--- src/rtl/addr_pkg.sv ---
// Shared mode encoding and the wrap/saturate accumulator helper for addr_pipe_acc.
package addr_pkg;

    typedef enum logic [1:0] {
        MODE_ADD     = 2'd0,
        MODE_SUB     = 2'd1,
        MODE_ACC     = 2'd2,
        MODE_ACC_SAT = 2'd3
    } mode_e;

    // Result occupies bits [acc_w-1:0] and the overflow flag sits at bit acc_w,
    // so the caller recovers {ovf, result} with a single (acc_w+1)-bit cast.
    function automatic logic [63:0] sat_add(
        input logic [63:0] acc,
        input logic [63:0] sum,
        input logic        sat,
        input logic [5:0]  acc_w
    );
        logic [63:0] n;
        logic [63:0] mask;
        logic [63:0] res;
        logic        carry;
        n     = acc + sum;
        mask  = (64'd1 << acc_w) - 64'd1;
        carry = n[acc_w];
        res   = (sat && carry) ? mask : (n & mask);
        return res | (64'(carry) << acc_w);
    endfunction

endpackage

--- src/rtl/addr_acc_bank.sv ---
// Per-channel accumulator storage: NCH x ACC_W registers, one async read, one write.
module addr_acc_bank #(
    parameter int NCH   = 4,
    parameter int ACC_W = 8,
    parameter int CH_W  = 2
) (
    input  logic             clk,
    input  logic             rst,
    input  logic [CH_W-1:0]  rd_chan,
    output logic [ACC_W-1:0] rd_data,
    input  logic             we,
    input  logic [CH_W-1:0]  wr_chan,
    input  logic [ACC_W-1:0] wr_data
);

    logic [ACC_W-1:0] acc_q [NCH];

    assign rd_data = acc_q[rd_chan];

    always_ff @(posedge clk or posedge rst) begin
        if (rst) begin
            for (int i = 0; i < NCH; i++) begin
                acc_q[i] <= '0;
            end
        end else if (we) begin
            acc_q[wr_chan] <= wr_data;
        end
    end

endmodule

--- src/rtl/addr_pipe_acc.sv ---
// Two-stage add/sub/accumulate pipeline with valid/ready on both sides and
// per-channel accumulators updated on the same edge that registers the result.
module addr_pipe_acc
    import addr_pkg::*;
#(
    parameter int WIDTH = 4,
    parameter int NCH   = 4,
    parameter int ACC_W = 8,
    parameter int CH_W  = (NCH > 1) ? $clog2(NCH) : 1
) (
    input  logic             clk,
    input  logic             rst,
    input  logic             in_valid_i,
    output logic             in_ready_o,
    input  logic [1:0]       mode_i,
    input  logic [CH_W-1:0]  chan_i,
    input  logic             clr_i,
    input  logic [WIDTH-1:0] a_i,
    input  logic [WIDTH-1:0] b_i,
    output logic             out_valid_o,
    input  logic             out_ready_i,
    output logic [ACC_W-1:0] c_o,
    output logic [CH_W-1:0]  out_chan_o,
    output logic             ovf_o
);

    logic             s1_valid;
    mode_e            s1_mode;
    logic [CH_W-1:0]  s1_chan;
    logic             s1_clr;
    logic [WIDTH:0]   s1_sum;
    logic [WIDTH-1:0] s1_a;
    logic [WIDTH-1:0] s1_b;

    logic             s2_adv;
    logic [ACC_W-1:0] acc_rd;
    logic [ACC_W-1:0] acc_base;
    logic [ACC_W-1:0] res_c;
    logic             res_ovf;
    logic             acc_we;

    // The output register is stage 2, so its valid doubles as s2_valid.
    assign s2_adv     = !out_valid_o || out_ready_i;
    assign in_ready_o = !s1_valid || s2_adv;
    assign acc_base   = s1_clr ? '0 : acc_rd;

    always_comb begin
        res_c   = ACC_W'(s1_sum);
        res_ovf = 1'b0;
        acc_we  = 1'b0;
        case (s1_mode)
            MODE_ADD: ;
            MODE_SUB: begin
                res_c   = ACC_W'(s1_a) - ACC_W'(s1_b);
                res_ovf = s1_a < s1_b;
            end
            MODE_ACC, MODE_ACC_SAT: begin
                {res_ovf, res_c} = (ACC_W+1)'(sat_add(64'(acc_base), 64'(s1_sum),
                                                      s1_mode == MODE_ACC_SAT, 6'(ACC_W)));
                acc_we = s1_valid && s2_adv;
            end
            default: ;
        endcase
    end

    addr_acc_bank #(
        .NCH   (NCH),
        .ACC_W (ACC_W),
        .CH_W  (CH_W)
    ) u_bank (
        .clk     (clk),
        .rst     (rst),
        .rd_chan (s1_chan),
        .rd_data (acc_rd),
        .we      (acc_we),
        .wr_chan (s1_chan),
        .wr_data (res_c)
    );

    always_ff @(posedge clk or posedge rst) begin
        if (rst) begin
            s1_valid    <= 1'b0;
            s1_mode     <= MODE_ADD;
            s1_chan     <= '0;
            s1_clr      <= 1'b0;
            s1_sum      <= '0;
            s1_a        <= '0;
            s1_b        <= '0;
            out_valid_o <= 1'b0;
            c_o         <= '0;
            out_chan_o  <= '0;
            ovf_o       <= 1'b0;
        end else begin
            if (in_ready_o) begin
                s1_valid <= in_valid_i;
                if (in_valid_i) begin
                    s1_mode <= mode_e'(mode_i);
                    s1_chan <= chan_i;
                    s1_clr  <= clr_i;
                    s1_sum  <= (WIDTH+1)'(a_i) + (WIDTH+1)'(b_i);
                    s1_a    <= a_i;
                    s1_b    <= b_i;
                end
            end
            if (s2_adv) begin
                out_valid_o <= s1_valid;
                if (s1_valid) begin
                    c_o        <= res_c;
                    out_chan_o <= s1_chan;
                    ovf_o      <= res_ovf;
                end
            end
        end
    end

endmodule

--- config.mk ---
export PLATFORM = asap7
export DESIGN_NAME = addr_pipe_acc
export DESIGN_NICKNAME = d
export VERILOG_FILES = /design/src/rtl/addr_pkg.sv /design/src/rtl/addr_acc_bank.sv /design/src/rtl/addr_pipe_acc.sv
export SDC_FILE = /design/constraint.sdc
export NUM_CORES = 1
export LEC_CHECK = 0
export BUFFER_PORTS_ARGS = -buffer_cell BUFx2_ASAP7_75t_R
export CAP_MARGIN = 25
export CORE_MARGIN = 2
export CORE_UTILIZATION = 55
export CORNER = WC
export DETAILED_ROUTE_END_ITERATION = 8
export PLACE_DENSITY = 0.83
export SLEW_MARGIN = 20
export SYNTH_ARGS = -nofsm -noshare
export SYNTH_HDL_FRONTEND = slang
export SYNTH_SLANG_ARGS = --single-unit
--- constraint.sdc ---
# times in ps, capacitances in fF
create_clock -name clk -period 970 [get_ports clk]
set_clock_uncertainty 15 [all_clocks]
set_input_delay 291 -clock clk [delete_from_list [all_inputs] [get_ports clk]]
set_output_delay 291 -clock clk [all_outputs]
set_load 2 [all_outputs]
==> summary.md, run 1 <==
| Metric | Value |
|---|---|
| Layout Cells excl Fill | `556` |
| Top cell type's share of synthesized area | `43.1%` |
| Drt wl/cell | `1.80 um` |
| Switching Power | `95.2 uW` |
| Io pins | `30` |
| Clock slew seen by the registers of the worst setup and hold paths | `50 ps` |
| CTS tree | `done` |
| Setup CP Type | `flip-flop to flip-flop` |
| GRT Residual Overflow | `0` |
| Beginning of the worst hold path | `s1_sum[2]` |
| Internal | `183 uW` |
| Worst Tran Pin Value | `233 ps` |
| Via-to-Cell Ratio | `6.66` |
| Area Overhead vs Synth | `12.8%` |
| Final min period | `848 ps` |
| Postcts setup bufs | `0` |
| P_leak | `530 nW` |
| Critical R2R Launch | `s1_chan[1]` |
| Initial cell density of the core | `57.4%` |
| Max cap viols | `0` |
| M2 Use GR | `14.2%` |
| Die area | `197 um^2` |
| GRT busiest layer | `M2` |
| Final HPWL from detailed placement | `744 um` |
| Status | `completed` |
| Cell accounting for the most synthesized area | `DFFASRHQNx1` |
| # clock sinks | `63` |
| Period utilization | `87.5%` |
| Synth Area per Inst | `0.140 um^2` |
| CP Max Fanout | `13` |
| Core area | `96.6 um^2` |
| Largest cells by area after synthesis | `DFFASRHQNx1 43%, OA21x2 11%, NAND2x1 9.9%` |
| Post-synth ARST share | `100%` |
| # hold bufs at CTS | `0` |
| GR Util M3 | `13.3%` |
| RSZ-0062 raised after global routing | `false` |
| CP endpoint kind | `flip-flop` |
| Pin count of the biggest net entering global routing | `40` |
| Final ANT Viol Nets | `0` |
| Overall Global Routing Usage | `6.46%` |
| Final Slew Violations | `0` |
| Sequential share of power | `39.8%` |
| Die width | `14.0 um` |
| CP arrival | `897 ps` |
| Clock Power Share | `15.7%` |
| DRC Markers | `0` |
| Slew margin rel. | `27.1%` |
| Ys flop type | `DFFASRHQNx1` |
| Synth Instances | `396` |
| Worst R2R Path Depth | `13` |
| Drt total wl | `1.00 mm` |
| # rows | `36` |
| Required @ worst endpoint | `1019 ps` |
| Worst hold-check path type | `flip-flop to flip-flop` |
| Final Setup Violations | `0` |
| Placed cell count | `540` |
| Post-synthesis sequential area ratio | `43.1%` |
| First-pass DRT Iterations | `4` |
| # resized after CTS | `0` |
| Fin nets | `502` |
| Mapped Area | `55.4 um^2` |
| Synthesized flop and latch total | `63` |
| Iter 0 DRT Violations | `133` |
| Synth Warn # | `1` |
| Most frequent cells in the layout | `63 x NAND2x1, 63 x DFFASRHQNx1, 63 x TIEHIx1, 60 x OA21x2, 45 x INVx1` |
| Setup TNS | `0 ps` |
| Number of diodes | `0` |
| Comb pwr share | `44.5%` |
| Num CTS Buffers | `9` |
| Clk buf depth | `2` |
| Via count | `3701` |
| Fill cell count | `534` |
| Root Driver | `BUFx2` |
| Gpl congestion | `0.569` |
| Port Buffer Count | `29` |
| Worst hold endpoint | `s1_sum[2]` |
| First-pass GRT wire length | `1.68 mm` |
| M4 Resource Use GR | `1.80%` |
| P per Cell Area | `4460 nW/um^2` |
| Worst IR Drop VDD | `0.00201 V` |
| H-tree depth | `3` |
| Fmax | `1180 MHz` |
| Hold Path Depth | `1` |
| Switching Share | `34.2%` |
| Setup crit start kind | `flip-flop` |
| Clk Latency, worst-skew pair | `94 ps` |
| Final Hold Fails | `0` |
| Yosys cell types | `32` |
| Setup slack, reg-to-reg | `122 ps` |
| Chip Height | `14.0 um` |
| Fraction of layout cells with a size suffix above 1 | `35.5%` |
| Vias in the first global route | `3501` |
| Reg2reg end | `u_bank.acc_q[7]` |
[logic make-up (layout without fill, tap and decap cells)]
logic type	count (synthesis)	count (layout)	synth area share, %
simple gates	110	110	17.6
fa+ha+maj	9	9	2.92
buf+inv	72	98	7.55
xor+xnor	13	13	3.76
compound gates	128	128	25.0
other cells	1	63	0.0789
flops	63	63	43.1
[state kept, by name, indices dropped and copies added (netlist names)]
| name | flops |
|---|---|
| ovf_o | 1 |
| s1_b | 4 |
| out_chan_o | 2 |
| s1_mode | 2 |
| s1_chan | 2 |
| s1_clr | 1 |
| u_bank.acc_q | 32 |
| s1_valid | 1 |
| c_o | 8 |
| s1_sum | 5 |
| out_valid_o | 1 |
| s1_a | 4 |
[worst max-delay path, stage by stage (launching register included)]
cell         delay, ps
DFFASRHQNx1        141
INVx1               82
OA211x2             86
OA21x2              40
NAND2x1             26
FAx1                58
FAx1                65
INVx1               38
OA21x2              37
OA211x2             52
OA31x2              40
XOR2x2              53
AO21x1              43
OA21x2              40
[layer usage]
metal / wire length (um) / vias to the layer above
M1: - / 1407
M7: 0 / -
M3: 523 / 218
M6: 0 / 0
M4: 107 / 37
M2: 339 / 2039
M5: 31 / 0
[power by group through the flow]
stage                     clock network [mW]  registers [mW]  logic (mW)
after floorplan                            0           0.109       0.112
after global placement                     0           0.113       0.122
after detailed placement                   0           0.113       0.124
after CTS                             0.0441           0.111       0.124
after global routing                  0.0463           0.113       0.131
final                                 0.0436           0.111       0.124
[worst max-delay path by stage]
stage,startpoint,endpoint,slack (ps),depth (start not counted)
6_report,s1_chan[1],u_bank.acc_q[7],122,13
5_1_grt,s1_chan[1],u_bank.acc_q[23],88,13
4_1_cts,s1_chan[1],u_bank.acc_q[13],125,13
3_5_place_dp,s1_chan[1],u_bank.acc_q[5],131,13
3_3_place_gp,s1_chan[1],u_bank.acc_q[21],149,13
2_1_floorplan,s1_chan[0],u_bank.acc_q[7],180,16
[synthesized netlist by cell type, types with 4 or more instances]
master / count
DFFASRHQNx1: 63
NAND2x1: 63
OA21x2: 60
INVx1: 46
AO21x1: 24
BUFx2: 21
OA211x2: 21
OR2x2: 10
AND3x1: 9
OAI21x1: 8
OR3x1: 8
XNOR2x2: 8
AND2x2: 7
AOI21x1: 6
FAx1: 6
OR4x1: 5
XOR2x2: 5
NOR2x1: 4
[through the flow]
| step | power (mW) | setup slack, ps | utilization (%) | area [um^2] | hold slack (ps) |
|---|---|---|---|---|---|
| 3_5_place_dp | 0.236 | 131 | 63.0 | 60.8 | 80.3 |
| 4_1_cts | 0.279 | 125 | 64.7 | 62.5 | 79.2 |
| 3_3_place_gp | 0.234 | 149 | 62.7 | 60.5 | 78.7 |
| 2_1_floorplan | 0.221 | 180 | - | 58.2 | 72.2 |
| 5_1_grt | 0.290 | 88.0 | 64.7 | 62.5 | 83.9 |
| 6_report | 0.279 | 122 | 64.7 | 62.5 | 78.2 |
[layout make-up]
cell class              count  area [um^2]  share of cell area (%)
tie cells                  63         2.76                    4.41
flip-flops and latches     63         23.9                    38.2
repair buffers             35         2.62                    4.20
multi-input cells         260         27.3                    43.7
inverters                  47         2.10                    3.36
well taps                  72         2.10                    3.36
clock buffers              15         1.66                    2.66
clock inverters             1       0.0729                   0.117
Note: power is estimated with default switching activity, not from simulation.
==> run 2: changes to the inputs <==
--- a/config.mk
+++ b/config.mk
@@ -8,10 +8,9 @@
 export BUFFER_PORTS_ARGS = -buffer_cell BUFx2_ASAP7_75t_R
 export CAP_MARGIN = 25
 export CORE_MARGIN = 2
-export CORE_UTILIZATION = 55
+export CORE_UTILIZATION = 45
 export CORNER = WC
 export DETAILED_ROUTE_END_ITERATION = 8
-export PLACE_DENSITY = 0.83
 export SLEW_MARGIN = 20
 export SYNTH_ARGS = -nofsm -noshare
 export SYNTH_HDL_FRONTEND = slang
==> run 2 against run 1 <==
Effect of this change:
- total power up 2.1%
- critical path depth unchanged
- wire length is 4.2% higher
- combinational power is essentially flat
- flip-flop and latch count did not move
- register-to-register slack gained 61 ps
- global-route usage shrank 0.79 points
- final cell count is 1.3% higher
- die area grew 16%
- critical endpoint is now u_bank.acc_q[13]
- largest cell class unchanged
==> summary.md, run 2 (synthesis results as in run 1) <==
| Metric | Value |
|---|---|
| Register area | `23.9 um^2 (unchanged)` |
| Max FFs per register | `32 (unchanged)` |
| CTS tree | `done` |
| Initial cell density of the core | `46.6% (-11 points)` |
| CP Max Fanout | `13 (unchanged)` |
| Drt wl/cell | `1.85 um (+2.9%)` |
| # hold bufs at CTS | `0 (unchanged)` |
| CP endpoint kind | `flip-flop` |
| GRT Residual Overflow | `0 (unchanged)` |
| First-pass GRT wire length | `1.70 mm (+1.0%)` |
| Final min period | `787 ps (-61.3 ps)` |
| Number of diodes | `0 (unchanged)` |
| Clk Latency, worst-skew pair | `90 ps (-5 ps)` |
| Port Buffer Count | `29 (unchanged)` |
| Gpl congestion | `0.549 (-3.6%)` |
| Setup crit start kind | `flip-flop` |
| Final HPWL from detailed placement | `757 um (+1.7%)` |
| Fraction of layout cells with a size suffix above 1 | `35.4% (-0.13 points)` |
| Placed cell areas | `60.9 um^2 (+0.14%)` |
| Placed cell count | `547 (+1.3%)` |
| Beginning of the worst hold path | `c_o[7]` |
| Final WS setup | `183 ps (+61.3 ps)` |
| Io pins | `30 (unchanged)` |
| Clock slew seen by the registers of the worst setup and hold paths | `31 ps (-19 ps)` |
| Final ANT Viol Nets | `0 (unchanged)` |
| Setup TNS | `0 ps (unchanged)` |
| DRC Markers | `0 (unchanged)` |
| P per Cell Area | `4520 nW/um^2 (+1.5%)` |
| CP arrival | `832 ps (-66 ps)` |
| Final Setup Violations | `0 (unchanged)` |
| H-tree depth | `3 (unchanged)` |
| Worst R2R Path Depth | `13 (unchanged)` |
| Layout Cells excl Fill | `563 (+1.3%)` |
| Pin count of the biggest net entering global routing | `44 (+10%)` |
| Final Slew Violations | `0 (unchanged)` |
| Via count | `3718 (+0.46%)` |
| Most frequent cells in the layout | `63 x NAND2x1, 63 x DFFASRHQNx1, 63 x TIEHIx1, 60 x OA21x2, 45 x INVx1` |
| Die width | `15.1 um (+7.5%)` |
| Reg2reg end | `u_bank.acc_q[13]` |
| Area Overhead vs Synth | `13.4%` |
| Required @ worst endpoint | `1014 ps (-4 ps)` |
| Worst hold-check path type | `flip-flop to flip-flop` |
| Root Driver | `BUFx4` |
| Worst IR Drop VDD | `0.00198 V (-1.4%)` |
| Critical R2R Launch | `s1_chan[0]` |
| Largest registers | `u_bank.acc_q x32, c_o x8, s1_sum x5` |
| Vias in the first global route | `3428 (-2.1%)` |
| Core area | `119 um^2 (+23%)` |
| Final Hold Fails | `0 (unchanged)` |
| Status | `completed` |
| Slew margin rel. | `26.6% (-0.50 points)` |
| Worst Tran Pin Value | `235 ps (+1.59 ps)` |
| Pre-CTS setup slack | `190 ps (+59.2 ps)` |
| Period utilization | `81.2% (-6.3 points)` |
| Clk buf depth | `2 (unchanged)` |
| Most flops, register | `u_bank.acc_q` |
| Postcts setup bufs | `0 (unchanged)` |
| Area occupied by multi-input gates | `27.3 um^2 (unchanged)` |
| P_leak | `534 nW (+0.68%)` |
| Iter 0 DRT Violations | `140 (+5.3%)` |
| # resized after CTS | `0 (unchanged)` |
| RSZ-0062 raised after global routing | `false` |
| Drt total wl | `1.04 mm (+4.2%)` |
| Fin nets | `501 (-0.20%)` |
| # clock sinks | `63 (unchanged)` |
| Hold Path Depth | `1 (unchanged)` |
| First-pass DRT Iterations | `3 (-1)` |
| Total power | `284 uW (+2.1%)` |
| Fill cell count | `663 (+24%)` |
| Chip Height | `15.1 um (+7.5%)` |
| # rows | `40 (+11%)` |
| Max cap viols | `0 (unchanged)` |
| Worst hold endpoint | `c_o[7]` |
| Overall Global Routing Usage | `5.67% (-0.79 points)` |
| Via-to-Cell Ratio | `6.60 (-0.79%)` |
| Design area | `62.9 um^2 (+0.56%)` |
| Die area | `228 um^2 (+16%)` |
| Num CTS Buffers | `9 (unchanged)` |
| Setup CP Type | `flip-flop to flip-flop` |
| Fmax | `1270 MHz (+7.8%)` |
| Setup slack, reg-to-reg | `183 ps (+61 ps)` |
[run 2: cell count changes in the layout (fill, tap and decap cells not counted)]
cell / change
BUFx4: +9
BUFx2: -7
BUFx4f: -1
BUFx3: -2
[run 2: worst max-delay path by stage]
| stage | start | to | depth (start not counted) |
|---|---|---|---|
| after detailed placement | s1_chan[1] | u_bank.acc_q[13] | 13 |
| after global placement | s1_chan[0] | u_bank.acc_q[13] | 13 |
| after CTS | s1_chan[0] | u_bank.acc_q[13] | 13 |
| after global routing | s1_chan[1] | u_bank.acc_q[13] | 13 |
| after floorplan | s1_chan[0] | u_bank.acc_q[7] | 16 |
| final | s1_chan[0] | u_bank.acc_q[13] | 13 |
[run 2: stage by stage]
step,util (%),hold slack [ps]
3_3_place_gp,51.2,78.3
4_1_cts,52.9,78.4
5_1_grt,52.9,83.8
2_1_floorplan,-,72.2
6_report,52.9,78.8
3_5_place_dp,51.2,78.0
[run 2: final cells by class]
cell class                      count  area share (%)
Sequential cell                    63            38.0
Tap cell                           80            3.71
Inverter                           47            3.34
Clock buffer                       15            3.06
Timing Repair Buffer               34            3.94
Multi-Input combinational cell    260            43.5
Tie cell                           63            4.38
Clock inverter                      1           0.116
[run 2: worst max-delay path, cell delays in order (launching register included)]
cell and delay [ps]:
DFFASRHQNx1 160, NAND2x1 27, OA211x2 57, OA21x2 41, NAND2x1 26, FAx1 58, FAx1 66, INVx1 41
OA21x2 38, OA211x2 52, OR3x1 49, XOR2x2 42, OAI21x1 35, OA21x2 50
[run 2: report_power, final]
part           switching (mW)  internal (mW)  total (mW)
combinational          0.0542         0.0684       0.123
sequential             0.0200         0.0915       0.112
clock                  0.0208         0.0289      0.0498
total                  0.0950          0.189       0.284
[run 2: per-layer routing]
metal | up-vias | track usage (%) | wire, um
M2 | 2153 | 13.2 | 451
M3 | 128 | 10.9 | 500
M6 | 0 | 0 | 0
M4 | 32 | 1.48 | 54
M5 | 0 | 2.11 | 37
M1 | 1405 | - | -
M7 | - | 0 | 0
==> run 3: changes to the inputs <==
--- a/config.mk
+++ b/config.mk
@@ -11,6 +11,7 @@
 export CORE_UTILIZATION = 45
 export CORNER = WC
 export DETAILED_ROUTE_END_ITERATION = 8
+export PLACE_DENSITY = 0.67
 export SLEW_MARGIN = 20
 export SYNTH_ARGS = -nofsm -noshare
 export SYNTH_HDL_FRONTEND = slang
==> constraint.sdc (replaced) <==
# times in ps, capacitances in fF
create_clock -name clk -period 630 [get_ports clk]
set_clock_uncertainty 15 [all_clocks]
set_input_delay 189 -clock clk [delete_from_list [all_inputs] [get_ports clk]]
set_output_delay 189 -clock clk [all_outputs]
set_load 2 [all_outputs]
==> run 3 against run 2 <==
Effect of this change:
- the run now ends with setup timing unresolved
- largest cell class unchanged
- register-to-register slack got worse by 250 ps
- utilization rose by 2.8 points
- wire length rose by 3.5%
==> summary.md, run 3 (synthesis results as in run 1) <==
| Metric | Value |
|---|---|
| GRT Residual Overflow | `0 (unchanged)` |
| Clock slew seen by the registers of the worst setup and hold paths | `30 ps (about the same)` |
| Num CTS Buffers | `9 (unchanged)` |
| Io pins | `30 (unchanged)` |
| Setup slack, reg-to-reg | `-69 ps (-252 ps)` |
| Number of diodes | `0 (unchanged)` |
| Drt wl/cell | `1.79 um (-3.6%)` |
| Critical R2R Launch | `s1_chan[0]` |
| Fraction of layout cells with a size suffix above 1 | `41.0% (+5.5 points)` |
| Via count | `3930 (+5.7%)` |
| P per Cell Area | `6750 nW/um^2 (+49%)` |
| Design area | `66.3 um^2 (+5.4%)` |
| Period utilization | `111% (+30 points)` |
| Fin nets | `544 (+8.6%)` |
| Setup TNS | `-2037 ps (-2037 ps)` |
| Final Hold Fails | `0 (unchanged)` |
| Gpl congestion | `0.551 (+0.42%)` |
| Reg2reg end | `u_bank.acc_q[21]` |
| Register area | `23.9 um^2 (unchanged)` |
| Hold slack | `79.7 ps (+0.903 ps)` |
| Commonest non-fill, non-tap cell in the layout | `BUFx2` |
| Crit path to | `u_bank.acc_q[21]` |
| Initial cell density of the core | `46.6% (unchanged)` |
| Final Setup Violations | `41 (+41)` |
| Final WS setup | `-69.2 ps (-252 ps)` |
| Die area | `228 um^2 (unchanged)` |
| CP arrival | `744 ps (-88 ps)` |
| CTS tree | `done` |
| Overall Global Routing Usage | `5.85% (+0.18 points)` |
| Most frequent cells in the layout | `67 x BUFx2, 63 x DFFASRHQNx1, 63 x TIEHIx1, 62 x NAND2x1, 60 x OA21x2` |
| P_leak | `596 nW (+12%)` |
| Worst R2R Path Depth | `14 (+1)` |
| Worst Tran Pin Value | `188 ps (-47.4 ps)` |
| Placed cell areas | `64.2 um^2 (+5.4%)` |
| First-pass DRT Iterations | `4 (+1)` |
| Fmax | `1430 MHz (+13%)` |
| Required @ worst endpoint | `675 ps (-340 ps)` |
| # clock sinks | `63 (unchanged)` |
| Final ANT Viol Nets | `0 (unchanged)` |
| Core area | `119 um^2 (unchanged)` |
| Clk Latency, worst-skew pair | `89 ps (about the same)` |
| Iter 0 DRT Violations | `118 (-16%)` |
| Critical path startpoint | `s1_chan[0]` |
| Port Buffer Count | `29 (unchanged)` |
| # rows | `40 (unchanged)` |
| RSZ-0062 raised after global routing | `true` |
| Via-to-Cell Ratio | `6.50 (-1.6%)` |
| Setup crit start kind | `flip-flop` |
| Root Driver | `BUFx4` |
| CP Max Fanout | `5 (-8)` |
| Final HPWL from detailed placement | `803 um (+6.2%)` |
| H-tree depth | `3 (unchanged)` |
| Vias in the first global route | `3659 (+6.7%)` |
| Drt total wl | `1.08 mm (+3.5%)` |
| Worst IR Drop VDD | `0.00286 V (+44%)` |
| Max FFs per register | `32 (unchanged)` |
| Pin count of the biggest net entering global routing | `41 (-6.8%)` |
| Largest registers | `u_bank.acc_q x32, c_o x8, s1_sum x5` |
| Pre-CTS setup slack | `-82.3 ps (-272 ps)` |
| Status | `finished with violations` |
| Area Overhead vs Synth | `19.5%` |
| Failing checks | `setup timing` |
| Area occupied by multi-input gates | `27.4 um^2 (+0.27%)` |
| Final min period | `699 ps (-88.0 ps)` |
| Chip Height | `15.1 um (unchanged)` |
| DRC Markers | `0 (unchanged)` |
| Clk buf depth | `2 (unchanged)` |
| Total power | `447 uW (+57%)` |
| Fill cell count | `659 (-0.60%)` |
| Max cap viols | `0 (unchanged)` |
| Worst hold-check path type | `flip-flop to flip-flop` |
| First-pass GRT wire length | `1.75 mm (+3.1%)` |
| Final Slew Violations | `0 (unchanged)` |
| Setup CP Type | `flip-flop to flip-flop` |
| Slew margin rel. | `41.4% (+15 points)` |
| Most flops, register | `u_bank.acc_q` |
| CP endpoint kind | `flip-flop` |
| Die width | `15.1 um (unchanged)` |
==> run 3: through the flow <==
| stage | std cells | util, % |
|---|---|---|
| after global routing | 605 | 55.7 |
| after global placement | 586 | 53.9 |
| after CTS | 604 | 55.6 |
| final | 605 | 55.7 |
| after floorplan | 458 | - |
| after detailed placement | 586 | 53.9 |
==> run 3: worst min path at each step <==
| stage | startpoint | to | slack [ps] | depth (start not counted) |
|---|---|---|---|---|
| after floorplan | c_o[7] | c_o[7] | 72 | 1 |
| after global routing | c_o[7] | c_o[7] | 82 | 1 |
| final | c_o[7] | c_o[7] | 80 | 1 |
| after global placement | c_o[7] | c_o[7] | 79 | 1 |
| after CTS | c_o[7] | c_o[7] | 81 | 1 |
| after detailed placement | c_o[7] | c_o[7] | 79 | 1 |
==> run 3: cell type report <==
type	instances	area share (%)
Tie cell	63	4.16
Sequential cell	63	36.0
Inverter	47	3.17
Timing Repair Buffer	77	9.33
Clock buffer	15	2.40
Multi-Input combinational cell	260	41.4
Tap cell	80	3.52
==> run 3: critical path, stage by stage (launching register included) <==
cell and delay, ps:
DFFASRHQNx1 93, BUFx3 38, NAND2x1 14, OA211x2 53, OA21x2 44, NAND2x2 20
FAx1 41, FAx1 53, INVx1 36, OA21x2 36, OA211x2 52, OR3x1 46
XOR2x2 42, OAI21x1 37, OA21x2 46
==> run 3: metal layers <==
| metal | vias up | track usage [%] | wire [um] |
|---|---|---|---|
| M4 | 33 | 1.70 | 68 |
| M5 | 0 | 1.82 | 31 |
| M6 | 0 | 0 | 0 |
| M7 | - | 0 | 0 |
| M2 | 2253 | 12.9 | 428 |
| M3 | 154 | 12.0 | 552 |
| M1 | 1490 | - | - |
==> run 3: repair_timing <==
item | in CTS | in global routing
pin swaps | 11 | 2
setup buffers | 2 | 1
hold buffers | 0 | 0
cloned | 1 | 0
gates resized for setup | 4 | 0
setup endpoints to repair | 41 | 41
==> run 3: where the power goes <==
group          internal (mW)  switching (mW)  total (mW)
sequential             0.141          0.0268       0.168
combinational          0.121          0.0927       0.214
clock                 0.0341          0.0305      0.0647
